**src/rtl/axi_arb_mon_pkg.sv**
```systemverilog
// Shared types and constants for the AW-channel arbitration monitor.
package axi_arb_mon_pkg;

  // Number of distinct violation classes tracked in the sticky register.
  localparam int ERR_W = 6;

  // Arbitration policy currently claimed by the arbiter under observation.
  typedef enum logic [1:0] {
    MODE_FIXED = 2'd0,
    MODE_RR    = 2'd1,
    MODE_WRR   = 2'd2,
    MODE_RSVD  = 2'd3
  } arb_mode_e;

  // Violation codes; the value doubles as the bit index in err_sticky.
  typedef enum logic [2:0] {
    VIOL_MULTI  = 3'd0,
    VIOL_NOARB  = 3'd1,
    VIOL_PRIO   = 3'd2,
    VIOL_RR     = 3'd3,
    VIOL_WRR    = 3'd4,
    VIOL_STARVE = 3'd5
  } viol_code_e;

  // Index of the lowest set bit; returns 0 for an all-zero vector.
  function automatic logic [2:0] lowest_set(input logic [7:0] vec);
    logic [2:0] idx;
    idx = 3'd0;
    for (int k = 7; k >= 0; k--) begin
      if (vec[k]) idx = 3'(k);
    end
    return idx;
  endfunction

endpackage

```
**src/rtl/axi_arb_monitor_if.sv**
```systemverilog
// Write-address handshake bundle for all monitored channels.
interface axi_arb_monitor_if #(
  parameter int NUM_CH = 3
);
  logic [NUM_CH-1:0] awvalid;
  logic [NUM_CH-1:0] awready;

  // The arbiter side drives the handshake; the monitor only observes it.
  modport master (output awvalid, output awready);
  modport slave  (input  awvalid, input  awready);
endinterface

```
**src/rtl/axi_arb_mon_ch.sv**
```systemverilog
// Per-channel history: run length of consecutive grants, stall length,
// and a one-cycle-delayed copy of AWVALID.
module axi_arb_mon_ch
  import axi_arb_mon_pkg::*;
#(
  parameter int NUM_CH   = 3,
  parameter int CH_IDX   = 0,
  parameter int CNT_W    = 16,
  parameter int MAX_WAIT = 256
) (
  input  logic              clk,
  input  logic              rst,
  axi_arb_monitor_if.slave  aw,
  input  logic              i_arb_en,
  output logic [CNT_W-1:0]  o_run_cnt,
  output logic              o_valid_q,
  output logic              o_starve
);

  localparam logic [CNT_W-1:0] WAIT_LIM = CNT_W'(MAX_WAIT);
  localparam logic [CNT_W-1:0] RUN_MAX  = '1;

  logic [NUM_CH-1:0] w_grant;
  logic              w_own_grant;
  logic              w_other_grant;
  logic              w_stall;
  logic [CNT_W-1:0]  r_run_cnt;
  logic [CNT_W-1:0]  r_wait_cnt;
  logic              r_valid_q;

  assign w_grant       = aw.awvalid & aw.awready;
  assign w_own_grant   = w_grant[CH_IDX];
  assign w_other_grant = |(w_grant & ~(NUM_CH'(1) << CH_IDX));
  assign w_stall       = aw.awvalid[CH_IDX] & ~aw.awready[CH_IDX];

  // Starvation fires only on the cycle the stall count reaches the limit,
  // so a long stall reports once and then sits saturated.
  generate
    if (MAX_WAIT == 0) begin : g_no_starve
      assign o_starve = 1'b0;
    end else begin : g_starve
      assign o_starve = i_arb_en & w_stall & (r_wait_cnt == WAIT_LIM - 1'b1);
    end
  endgenerate

  // Consecutive-grant run: extend on own grant, restart on anyone else's.
  always_ff @(posedge clk) begin
    if (rst) begin
      r_run_cnt <= '0;
    end else if (i_arb_en && w_own_grant) begin
      if (r_run_cnt != RUN_MAX) r_run_cnt <= r_run_cnt + 1'b1;
    end else if (w_other_grant) begin
      r_run_cnt <= '0;
    end
  end

  // Stall length: counts valid-without-ready cycles, saturating at the limit.
  always_ff @(posedge clk) begin
    if (rst) begin
      r_wait_cnt <= '0;
    end else if (w_stall) begin
      if (r_wait_cnt != WAIT_LIM) r_wait_cnt <= r_wait_cnt + 1'b1;
    end else begin
      r_wait_cnt <= '0;
    end
  end

  // Previous-cycle AWVALID, used to decide whether another channel was waiting.
  always_ff @(posedge clk) begin
    if (rst) r_valid_q <= 1'b0;
    else     r_valid_q <= aw.awvalid[CH_IDX];
  end

  assign o_run_cnt = r_run_cnt;
  assign o_valid_q = r_valid_q;

endmodule

```
**src/rtl/axi_arb_monitor.sv**
```systemverilog
// Passive checker for an AW-channel arbiter: detects multi-grant, grants
// while disabled, fixed/round-robin/weighted policy breaches and starvation,
// and keeps sticky flags, a first-error record and a violation-cycle count.
module axi_arb_monitor
  import axi_arb_mon_pkg::*;
#(
  parameter int NUM_CH   = 3,
  parameter int CNT_W    = 16,
  parameter int WEIGHT_W = 16,
  parameter int MAX_WAIT = 256,
  parameter int RR_BURST = 1
) (
  input  logic                       clk,
  input  logic                       rst,
  input  logic [NUM_CH-1:0]          awvalid,
  input  logic [NUM_CH-1:0]          awready,
  input  logic                       arb_en,
  input  logic [1:0]                 arb_mode,
  input  logic [NUM_CH*WEIGHT_W-1:0] weight,
  input  logic                       clr_err,
  output logic [ERR_W-1:0]           err_sticky,
  output logic                       err_pulse,
  output logic [2:0]                 first_code,
  output logic [2:0]                 first_ch,
  output logic [15:0]                err_cnt
);

  axi_arb_monitor_if #(.NUM_CH(NUM_CH)) w_aw_if ();

  assign w_aw_if.awvalid = awvalid;
  assign w_aw_if.awready = awready;

  arb_mode_e         w_mode;
  logic [NUM_CH-1:0] w_grant;
  logic [CNT_W-1:0]  w_run_cnt [NUM_CH];
  logic [NUM_CH-1:0] w_valid_q;
  logic [NUM_CH-1:0] w_starve;
  logic [NUM_CH-1:0] w_prio_ch;
  logic [NUM_CH-1:0] w_rr_ch;
  logic [NUM_CH-1:0] w_wrr_ch;
  logic [ERR_W-1:0]  w_viol;
  logic              w_any;
  logic [2:0]        w_first_code;
  logic [2:0]        w_first_ch;

  logic [ERR_W-1:0]  r_err_sticky;
  logic              r_err_pulse;
  logic [2:0]        r_first_code;
  logic [2:0]        r_first_ch;
  logic [15:0]       r_err_cnt;

  assign w_mode  = arb_mode_e'(arb_mode);
  assign w_grant = awvalid & awready;

  generate
    for (genvar gi = 0; gi < NUM_CH; gi++) begin : g_ch
      logic [WEIGHT_W-1:0] w_weight;
      logic [31:0]         w_wlim;
      logic                w_others_waiting;

      // A zero weight still allows one grant per turn.
      assign w_weight         = weight[gi*WEIGHT_W +: WEIGHT_W];
      assign w_wlim           = (w_weight == '0) ? 32'd1 : 32'(w_weight);
      assign w_others_waiting = |(w_valid_q & ~(NUM_CH'(1) << gi));

      // Channel 0 has top priority, so it can never be granted out of order.
      if (gi == 0) begin : g_top
        assign w_prio_ch[gi] = 1'b0;
      end else begin : g_low
        assign w_prio_ch[gi] = w_grant[gi] & (|awvalid[gi-1:0]);
      end

      // Run count is the number of grants already taken before this one.
      assign w_rr_ch[gi]  = w_grant[gi] & (32'(w_run_cnt[gi]) >= 32'(RR_BURST))
                            & w_others_waiting;
      assign w_wrr_ch[gi] = w_grant[gi] & (32'(w_run_cnt[gi]) >= w_wlim)
                            & w_others_waiting;

      axi_arb_mon_ch #(
        .NUM_CH   (NUM_CH),
        .CH_IDX   (gi),
        .CNT_W    (CNT_W),
        .MAX_WAIT (MAX_WAIT)
      ) u_ch (
        .clk       (clk),
        .rst       (rst),
        .aw        (w_aw_if),
        .i_arb_en  (arb_en),
        .o_run_cnt (w_run_cnt[gi]),
        .o_valid_q (w_valid_q[gi]),
        .o_starve  (w_starve[gi])
      );
    end
  endgenerate

  // Violations seen this cycle; policy checks depend on the current mode.
  always_comb begin
    w_viol              = '0;
    w_viol[VIOL_MULTI]  = |(w_grant & (w_grant - 1'b1));
    w_viol[VIOL_NOARB]  = ~arb_en & (|w_grant[NUM_CH-1:1]);
    if (arb_en) begin
      case (w_mode)
        MODE_FIXED: w_viol[VIOL_PRIO] = |w_prio_ch;
        MODE_RR:    w_viol[VIOL_RR]   = |w_rr_ch;
        MODE_WRR:   w_viol[VIOL_WRR]  = |w_wrr_ch;
        default:    w_viol[VIOL_PRIO] = 1'b0;
      endcase
    end
    w_viol[VIOL_STARVE] = |w_starve;
  end

  assign w_any = |w_viol;

  // Lowest-numbered violation and the lowest channel responsible for it.
  always_comb begin
    w_first_code = lowest_set(8'(w_viol));
    case (viol_code_e'(w_first_code))
      VIOL_PRIO:   w_first_ch = lowest_set(8'(w_prio_ch));
      VIOL_RR:     w_first_ch = lowest_set(8'(w_rr_ch));
      VIOL_WRR:    w_first_ch = lowest_set(8'(w_wrr_ch));
      VIOL_STARVE: w_first_ch = lowest_set(8'(w_starve));
      default:     w_first_ch = lowest_set(8'(w_grant));
    endcase
  end

  // Error bookkeeping; a violation coinciding with a clear restarts the record.
  always_ff @(posedge clk) begin
    if (rst) begin
      r_err_sticky <= '0;
      r_err_pulse  <= 1'b0;
      r_first_code <= '0;
      r_first_ch   <= '0;
      r_err_cnt    <= '0;
    end else begin
      r_err_pulse <= w_any;
      if (clr_err) begin
        r_err_sticky <= w_viol;
        r_err_cnt    <= {15'd0, w_any};
        r_first_code <= w_any ? w_first_code : 3'd0;
        r_first_ch   <= w_any ? w_first_ch : 3'd0;
      end else begin
        r_err_sticky <= r_err_sticky | w_viol;
        if (w_any && (r_err_cnt != 16'hFFFF)) r_err_cnt <= r_err_cnt + 16'd1;
        if (w_any && (r_err_sticky == '0)) begin
          r_first_code <= w_first_code;
          r_first_ch   <= w_first_ch;
        end
      end
    end
  end

  assign err_sticky = r_err_sticky;
  assign err_pulse  = r_err_pulse;
  assign first_code = r_first_code;
  assign first_ch   = r_first_ch;
  assign err_cnt    = r_err_cnt;

endmodule

```
**config.mk**
```make
export PLATFORM = ihp-sg13g2
export DESIGN_NAME = axi_arb_monitor
export DESIGN_NICKNAME = d
export VERILOG_FILES = /design/src/rtl/axi_arb_mon_pkg.sv /design/src/rtl/axi_arb_monitor_if.sv /design/src/rtl/axi_arb_mon_ch.sv /design/src/rtl/axi_arb_monitor.sv
export SDC_FILE = /design/constraint.sdc
export NUM_CORES = 1
export LEC_CHECK = 0
export BUFFER_PORTS_ARGS = -buffer_cell sg13g2_buf_2
export CORE_UTILIZATION = 60
export CTS_CLUSTER_SIZE = 4
export DETAILED_ROUTE_END_ITERATION = 8
export HOLD_SLACK_MARGIN = 0.03
export PLACE_DENSITY_LB_ADDON = 0.25
export RECOVER_POWER = 25
export SYNTH_ARGS = -nofsm -noshare
export SYNTH_HDL_FRONTEND = slang
export SYNTH_SLANG_ARGS = --single-unit
```
**constraint.sdc**
```tcl
create_clock -name clk -period 2.35 [get_ports clk]
set_input_delay 0.5875 -clock clk [delete_from_list [all_inputs] [get_ports clk]]
set_output_delay 0.5875 -clock clk [all_outputs]
set_load 0.005 [all_outputs]
```
=== Yosys cells after proc, flatten, opt, wreduce, memory -nomap -nowiden ===
Index checks and enable logic that the tools add are counted.

* Word-level logic and storage cells: 163
* Register bits after elaboration: 128
* Input port bits: 60
* Output and inout bits: 29

* Equality and inequality tests: 19
* Bitwise gates (word level): 34
* Reduce and logical (&&, ||, !) cells: 35
* Mux-type cells: 46
* $lt $le $gt $ge: 6
* $add $sub $neg: 8

{| class="wikitable"
|+ Operator list
! kind !! count
|-
| $mux W16 || 12
|-
| $add A16 B1 Y16 const B || 7
|-
| $mux W3 || 22
|-
| $ne A16 B16 Y1 const B || 4
|-
| $eq A16 B8 Y1 const B || 3
|-
| $ge A16 B1 Y1 const B || 3
|-
| $ge A16 B16 Y1 || 3
|-
| $logic_not A16 Y1 || 3
|-
| $ne A16 B9 Y1 const B || 3
|-
| $and A1 B1 Y1 || 24
|-
| $reduce_or A2 Y1 || 12
|-
| $pmux W3 S4 || 1
|-
| $reduce_or A3 Y1 || 4
|-
| $mux W2 || 5
|-
| $reduce_bool A2 Y1 || 5
|-
| $reduce_or A10 Y1 || 1
|-
| $not A1 Y1 || 7
|-
| $and A3 B3 Y3 || 2
|-
| $eq A3 B2 Y1 const B || 2
|-
| $eq A3 B3 Y1 const B || 2
|-
| $logic_not A6 Y1 || 1
|-
| $mux W6 || 1
|-
| $ne A2 B2 Y1 const B || 3
|-
| $or A6 B6 Y6 || 1
|-
| other kinds (7) || 17
|}

=== Logic depth before layout (Yosys ltp) ===
Gate-level depths: netlist of the first run.

* Word-level depth: 17
* Gate-level depth with buffers: 14
* Depth with buffers taken out: 9

=== Hierarchy ===
A second synthesis of the first run with hierarchy kept.

* Cell total of the unflattened synthesis: 1027
* Area total of the unflattened synthesis: 15118.7 um2

{| class="wikitable"
|+ By module, submodules not included
! module !! times used !! cells an instance !! area an instance (um2) !! sequential area each (um2)
|-
| axi_arb_monitor || 1 || 467 || 5673.1 || 1371.7
|-
| axi_arb_mon_ch (g_ch[1].u_ch) || 1 || 189 || 3187.9 || 1616.6
|-
| axi_arb_mon_ch (g_ch[0].u_ch) || 1 || 185 || 3131.6 || 1616.6
|-
| axi_arb_mon_ch (g_ch[2].u_ch) || 1 || 186 || 3126.1 || 1616.6
|}

=== Least setup slack after synthesis of the first run ===
OpenSTA, ideal clock, no wires.

* Kind: input -> register
* Start: input weight[29]
* End: register r_err_cnt[3] (netlist: err_cnt[3])
* Path slack: 0.205 ns
* Data arrival time: 2.023 ns
* Path buffers: 2
* Library setup time: 0.122 ns
* Stages on the path: 11
* Required time: 2.228 ns
* Path through: or4_1 -> nor4_1 -> a221oi_1 -> or4_1 -> a21o_1 -> a221oi_1 -> buf_4 -> a22oi_1 -> buf_4 -> nand4_1 -> mux2_1

* Word-level cells in the longest chain between the ends: 10

{| class="wikitable"
|+ RTL lines
! item !! line !! source
|-
| start: declaration || axi_arb_monitor.sv:19 || <nowiki>input logic [NUM_CH*WEIGHT_W-1:0] weight,</nowiki>
|-
| $logic_not A16 Y1 || axi_arb_monitor.sv:63 || <nowiki>assign w_wlim = (w_weight == '0) ? 32'd1 : 32'(w_weight);</nowiki>
|-
| $mux W16 * || axi_arb_monitor.sv:63 ||
|-
| $ge A16 B16 Y1 * || axi_arb_monitor.sv:76 || <nowiki>assign w_wrr_ch[gi] = w_grant[gi] & (32'(w_run_cnt[gi]) >= w_wlim)</nowiki>
|-
| $and A1 B1 Y1 * || axi_arb_monitor.sv:76 ||
|-
| $and A1 B1 Y1 * || axi_arb_monitor.sv:77 || <nowiki>& w_others_waiting;</nowiki>
|-
| $reduce_or A3 Y1 * || axi_arb_monitor.sv:105 || <nowiki>MODE_WRR: w_viol[VIOL_WRR] = |w_wrr_ch;</nowiki>
|-
| $mux W1 * || axi_arb_monitor.sv:102 || <nowiki>case (w_mode)</nowiki>
|-
| $mux W3 * || axi_arb_monitor.sv:101 || <nowiki>if (arb_en) begin</nowiki>
|-
| $reduce_or A10 Y1 * || axi_arb_monitor.sv:112 || <nowiki>assign w_any = |w_viol;</nowiki>
|-
| $logic_and A1 B1 Y1 * || axi_arb_monitor.sv:143 || <nowiki>if (w_any && (r_err_cnt != 16'hFFFF)) r_err_cnt <= r_err_cnt + 16'd1;</nowiki>
|-
| end signal: assignment || axi_arb_monitor.sv:138 || <nowiki>r_err_cnt <= {15'd0, w_any};</nowiki>
|-
| end signal: assignment || axi_arb_monitor.sv:143 ||
|-
| end: declaration || axi_arb_monitor.sv:50 || <nowiki>logic [15:0] r_err_cnt;</nowiki>
|}

Every way passes the cells marked *; elsewhere a longest branch is shown, timed or not.
A chain may end at the register's enable or synchronous reset.

=== Worst setup path after layout of the first run ===
* Start: register g_ch[0].u_ch.r_run_cnt[6]
* End: register r_first_code[1] (netlist: first_code[1])

* Word-level cells in the longest chain between the ends: 13
* Elaborated cells on any way between the ends: 22
* Classes of those cells: order compare: 2; mux: 11; bitwise: 4; reduce/logical: 5

{| class="wikitable"
|+ RTL lines
! item !! line !! source
|-
| start: declaration || axi_arb_mon_ch.sv:27 || <nowiki>logic [CNT_W-1:0] r_run_cnt;</nowiki>
|-
| start signal: assignment || axi_arb_mon_ch.sv:51 || <nowiki>if (r_run_cnt != RUN_MAX) r_run_cnt <= r_run_cnt + 1'b1;</nowiki>
|-
| $ge A16 B16 Y1 || axi_arb_monitor.sv:76 ||
|-
| $and A1 B1 Y1 || axi_arb_monitor.sv:76 ||
|-
| $and A1 B1 Y1 || axi_arb_monitor.sv:77 ||
|-
| $reduce_or A3 Y1 || axi_arb_monitor.sv:105 ||
|-
| $mux W1 || axi_arb_monitor.sv:102 ||
|-
| $mux W3 * || axi_arb_monitor.sv:101 ||
|-
| $mux W3 (5 in series) || axi_arb_mon_pkg.sv:30 || <nowiki>if (vec[k]) idx = 3'(k);</nowiki>
|-
| $mux W3, on equally long branches || axi_arb_monitor.sv:144, axi_arb_monitor.sv:139 ||
|-
| $mux W3 || axi_arb_monitor.sv:136 || <nowiki>if (clr_err) begin</nowiki>
|-
| end signal: assignment || axi_arb_monitor.sv:139 || <nowiki>r_first_code <= w_any ? w_first_code : 3'd0;</nowiki>
|-
| end signal: assignment || axi_arb_monitor.sv:145 || <nowiki>r_first_code <= w_first_code;</nowiki>
|-
| end: declaration || axi_arb_monitor.sv:48 || <nowiki>logic [2:0] r_first_code;</nowiki>
|}

Every way passes the cells marked *; elsewhere a longest branch is shown, timed or not. The select of a mux whose other input is x is not followed.

==> metrics, run 1 <==
outcome finished with violations; failing checks fanout limit; sequential area share after synthesis 41.2%; 1st-pass router iterations 4; layout cell share with drive strength beyond 1 10.7%; IO Count 89; Setup WS pre-CTS -84.0 ps; later-pin clock latency in the skew report 370 ps; final hold vios 0; cell taking the most area after synthesis dfrbpq_1; WP data required roughly 2600 ps; routed wl Metal3 11900 µm; max-cap viol count 0; Crit path largest cell delay 270 ps; synth warn 1; Mapped Cells 1048; routed wl Metal4 between 1000 and 1500 µm; HPWL reported at the end of detailed placement 22100 µm; CTS tree built; final cell count without fillers 1273; final worst slack just under 300 ps; grt total ovfl 0; hold buffer count at cts 0; clock skew 5.74 ps; Crit Path Max Fanout 6; largest net degree at the start of global routing 17; crit path capture type flip-flop; die span in y 194 µm; core area 24500 µm²; diode count 0; chip width 194 µm; Setup CP Type reg2reg; Reg2Reg Depth 10; global-route wire length before repair 46800 µm; ys flop type dfrbpq_1; Cell Area, Synth 15100 µm²; Hold Crit Start g_ch[2].u_ch.r_wait_cnt[0]; Leak approximately 510 nW; DRC Markers 0; total CTS buffers a little under 50; Critical Path Start g_ch[0].u_ch.o_run_cnt[6]; GP Congestion 0.508; num rows approximately 40; TNS Setup 0 ps; routed length on Metal2 about 16000 µm; Synth top area share approximately two fifths; Port Buffers 87; CTS sink count 127; initial drt markers 484; Crit path top cell by count nor4_1; cells along the critical path nor4_1, nand4_1, a22oi_1, a21o_1, nand3_1, buf_1, nor4_1, a21oi_1, mux2_1, and2_1; initial core utilization 61.6%; Routed WL 28900 µm; Synth Register Bits 127; nets@finish 1334; Slew @ Worst Pin 340 ps; Antenna Nets Post-Route 0; Synth Area per Inst 14.4 µm²; # H-tree levels 5; top layer in use Metal5; WP data arrival 2310 ps; routed vias/inst approximately 6.0; count leader, synth nor2_1; hold path depth 1; Fmax 0.485 GHz; Distinct cells, synth 34; Pwr Density 340 nW/µm²; flop-to-flop setup slack 290 ps; Post-synth top cells nor2_1 (138), dfrbpq_1 (127), a21oi_1 (74), nand2_1 (61), o21ai_1 (58); Vias 7674; unrepaired setup endpoints after global routing no; Final min period 2060 ps; Clock Root Buffer buf_8; Placed Cells around 1200; final period utilization approximately 88%; post-CTS setup buffer count 0; Worst R2R Start g_ch[0].u_ch.o_run_cnt[6]; Clock Pin Slew Worst Setup and Hold Paths 20 ps; Syn-to-layout area delta 18.3%; Area contributors post-synth dfrbpq_1 (41%), nor2_1 (6.6%), a21oi_1 (4.4%); Max Slew Vio Count 0; CP startpoint kind flip-flop; CP max stage cell nand4_1; max-fanout violation count 1; average wire per standard cell about 23 µm; number of gates resized after cts 0; Die ar. 37500 µm²; Final setup viols 0; Worst Hold Class reg2reg; Max clock buf depth 3; Peak VDD IR 8.63 mV; initial antenna violation count 0; All-Layer GR Usage 10.4%; Slew HR slightly below 90%; Well Taps 0; vias in the first global route 7739
-- state kept, by name, indices dropped and copies added (netlist names) --
register,flops
err_cnt,16
err_pulse,1
err_sticky,6
first_ch,2
first_code,3
g_ch.u_ch.o_run_cnt,48
g_ch.u_ch.o_valid_q,3
g_ch.u_ch.r_wait_cnt,48
-- placed cells by master (no fill, tap or decap), types with 21 or more instances in the layout --
| cell | netlist | final |
|---|---|---|
| a21oi_1 | 74 | 74 |
| a221oi_1 | 21 | 21 |
| and2_1 | 32 | 32 |
| buf_1 | 46 | 68 |
| buf_2 | 38 | 78 |
| buf_8 | 0 | 34 |
| dfrbpq_1 | 127 | 127 |
| inv_1 | 47 | 48 |
| nand2_1 | 61 | 61 |
| nand2b_1 | 53 | 53 |
| nand3_1 | 53 | 53 |
| nand4_1 | 34 | 34 |
| nor2_1 | 138 | 139 |
| nor2b_1 | 23 | 23 |
| nor3_1 | 24 | 24 |
| nor4_1 | 35 | 35 |
| o21ai_1 | 58 | 58 |
| tiehi | 1 | 127 |
| xnor2_1 | 28 | 28 |
| xor2_1 | 29 | 29 |
-- worst paths after layout --
kind                           endpoint
max                       first_code[1]
min reg2reg  g_ch[2].u_ch.r_wait_cnt[0]
max reg2reg               first_code[1]
min          g_ch[2].u_ch.r_wait_cnt[0]
-- per-layer routing --
layer	GRT usage, %	up-vias
Metal1	-	4038
Metal2	26.5	3423
Metal3	15.7	211
Metal4	0.711	2
Metal5	0	-
-- critical path: cells and delay by family (launching register included) --
kind	cells	cell delay [ps]
AOI/OAI and AO/OA	3	510
buffers and inverters	1	140
DFF	1	230
and+or+nand+nor	5	900
muxes	1	170
-- power breakdown --
group	switching [mW]	internal (mW)	total, mW
Sequential	0.0110	2.95	2.96
Combinational	0.171	0.104	0.275
Clock	0.818	2.01	2.83
-- stage by stage --
| step | cell area [µm²] | power (mW) | hold slack [ps] | utilization [%] |
|---|---|---|---|---|
| detailed placement | 16400 | 3.25 | 311 | 66.9 |
| CTS | 17900 | 6.08 | 317 | 73.0 |
| finish | 17900 | 6.07 | 317 | 72.9 |
| global route | 17900 | 6.23 | 330 | 72.9 |
| global placement | 16400 | 3.25 | 305 | 66.9 |
| floorplan | 16000 | 3.15 | 270 | - |
-- cells by family (layout without fill, tap and decap cells) --
logic type,after synthesis,after routing,share of synthesized area (%)
AO/OA/AOI/OAI,181,181,12.1
XOR/XNOR,57,57,5.48
buffers and inverters,146,245,7.64
flip-flops,127,127,41.2
multiplexers,11,11,1.32
other,2,128,0.0962
AND/OR/NAND/NOR,524,524,32.1
-- final cells by class --
| class | instances | area (µm²) |
|---|---|---|
| Clock inverter | 1 | 5.44 |
| Clock buffer | 49 | 1500 |
| Fill cell | 1175 | 6620 |
| Inverter | 47 | 256 |
| Multi-Input combinational cell | 773 | 7690 |
| Sequential cell | 127 | 6220 |
| Timing Repair Buffer | 148 | 1240 |
| Tie cell | 128 | 929 |
No activity file was read; power rests on OpenSTA's default activity.
==> inputs of run 2 (changes only) <==
Settings changed: PLACE_DENSITY_LB_ADDON 0.25 to 0.08.
==> run 2 against run 1 <==
The run still ends with fanout limit unresolved. Sequential power is essentially flat. Global-route usage shrank 0.40 points. Critical endpoint is now err_cnt[8]. Flip-flop and latch count is the same. Register-to-register slack is essentially flat. Highest routed layer unchanged.
==> metrics, run 2 (same netlist as run 1, synthesis figures left out) <==
outcome finished with violations; failing checks fanout limit; later-pin clock latency in the skew report 360 ps (about the same); layout cell share with drive strength beyond 1 11.1% (+0.41 points); Slew @ Worst Pin 296 ps (-43.5 ps); CTS sink count 127 (unchanged); 1st-pass router iterations 4 (unchanged); Syn-to-layout area delta 18.8%; Max Slew Vio Count 0 (unchanged); Placed Cells 1230 (+0.57%); Comb pwr share 4.5% (about the same); Crit Path Max Fanout 8 (+2); sequential power share 48.8% (about the same); Clock Pin Slew Worst Setup and Hold Paths 20 ps (about the same); diode count 0 (unchanged); Buf/Inv on CP 1 (unchanged); flop-to-flop setup slack 300 ps (about the same); Well Taps 0 (unchanged); global-route wire length before repair 45100 µm (-3.8%); grt total ovfl 0 (unchanged); Vias 7583 (-1.2%); num rows 41 (unchanged); # fillers 1164 (-0.94%); final cell count without fillers 1280 (+0.55%); Pwr Density 338 nW/µm² (-0.54%); vias in the first global route 7427 (-4.0%); core area 24500 µm² (unchanged); cells along the critical path nor4_2, nand4_1, a22oi_1, a21o_1, nand3_1, nor3_2, a22oi_1, buf_4, nand4_1, mux2_1; initial drt markers 437 (-9.7%); Post-DP Area 16400 µm² (+0.39%); Worst Hold Class reg2reg; final period utilization 87.3% (-0.41 points); number of gates resized after cts 0 (unchanged); Routed WL 28000 µm (-3.2%); post-route cell area 17900 µm² (+0.41%); CP max stage cell nand4_1; most common cell after layout, fill and taps aside nor2_1; hold buffer count at cts 0 (unchanged); largest net degree at the start of global routing 17 (unchanged); initial antenna violation count 0 (unchanged); Net Sw Power 991 µW (-0.94%); clock skew 6.78 ps (+1.04 ps); Slew HR 88.2% (+1.7 points); # H-tree levels 5 (unchanged); CTS tree built; Setup WS pre-CTS -67.0 ps (+17.0 ps); initial core utilization 61.6% (unchanged); CP startpoint kind flip-flop; critical path's top delay family simple AND/OR/NAND/NOR gates; Peak VDD IR 4.57 mV (-47%); crit path capture type flip-flop; final worst slack 298 ps (+9.56 ps); HPWL reported at the end of detailed placement 21400 µm (-3.2%); Fmax 0.487 GHz (+0.47%); final hold vios 0 (unchanged); most frequent cells in the layout nor2_1 (139), dfrbpq_1 (127), tiehi (127); DRC Markers 0 (unchanged); Setup CP Type reg2reg; nets@finish 1341 (+0.52%); Max clock buf depth 3 (unchanged); IO Count 89 (unchanged); total CTS buffers 49 (unchanged); average wire per standard cell 21.8 µm (-3.7%); max-fanout violation count 1 (unchanged); Leak 506 nW (-0.69%); Crit path largest cell delay 270 ps (about the same); Port Buffers 87 (unchanged); Clock power frac 46.6% (about the same); All-Layer GR Usage 10.0% (-0.40 points); unrepaired setup endpoints after global routing no; hold_ws 310 ps (-7.17 ps); post-CTS setup buffer count 0 (unchanged); GP Congestion 0.491 (-3.2%); max-cap viol count 0 (unchanged); Clock Root Buffer buf_8; WP data required 2590 ps (about the same); routed vias/inst 5.92 (-1.7%); Multi-input gate area 7690 µm² (unchanged); sequential cell area 6220 µm² (unchanged); Final setup viols 0 (unchanged); die span in y 194 µm (unchanged); Final min period 2050 ps (-9.56 ps); Sw Ratio 16.4% (-0.13 points); cell-internal power 5.07 mW (about the same); WP data arrival 2300 ps (about the same); Die ar. 37500 µm² (unchanged); Antenna Nets Post-Route 0 (unchanged); chip width 194 µm (unchanged)
-- run 2: cell count changes in the layout (fill, tap and decap cells not counted) --
cell | previous run | this run
buf_4 | 1 | 3
buf_1 | 68 | 69
buf_2 | 78 | 82
-- run 2: power by group through the flow --
stage / clock, mW / sequential [mW] / combinational, mW
finish: 2.82 / 2.96 / 0.275
global route: 2.97 / 2.96 / 0.305
CTS: 2.85 / 2.96 / 0.271
detailed placement: 0 / 2.98 / 0.270
global placement: 0 / 2.98 / 0.266
floorplan: 0 / 2.98 / 0.174
-- run 2: per-stage QoR --
stage	utilization (%)	TNS [ps]	power [mW]
2_1_floorplan	-	0	3.15
3_3_place_gp	67.1	-215	3.25
3_5_place_dp	67.1	-513	3.25
4_1_cts	73.3	0	6.08
5_1_grt	73.2	0	6.23
6_report	73.2	0	6.06
-- run 2: final cells by class --
cell class / count / area share, %
Clock buffer: 49 / 8.39
Inverter: 47 / 1.43
Tie cell: 128 / 5.18
Multi-Input combinational cell: 773 / 42.9
Timing Repair Buffer: 155 / 7.32
Sequential cell: 127 / 34.7
Clock inverter: 1 / 0.0304
-- run 2: per-layer routing --
layer   part of all wire (%)  vias up  wire (µm)  global-route usage [%]
Metal2                    55     3351      15400                    25.9
Metal4                   3.5        3        984                   0.225
Metal3                    41      174      11500                    15.1
Metal1                     -     4055          -                       -
Metal5                  0.10        -         28                       0
-- run 2: worst paths after layout --
check                            startpoint           to  depth (start not counted)
setup / recovery  g_ch[0].u_ch.o_run_cnt[1]   err_cnt[8]                         10
hold / removal                  first_ch[0]  first_ch[0]                          2
hold reg to reg                 first_ch[0]  first_ch[0]                          2
setup reg to reg  g_ch[0].u_ch.o_run_cnt[1]   err_cnt[8]                         10
-- run 2: tightest hold or removal path, delay by kind of cell, from the launching register on --
family | cells | cell delay, ps
DFF | 1 | 190
AOI/OAI and AO/OA | 1 | 40
and+or+nand+nor | 1 | 40
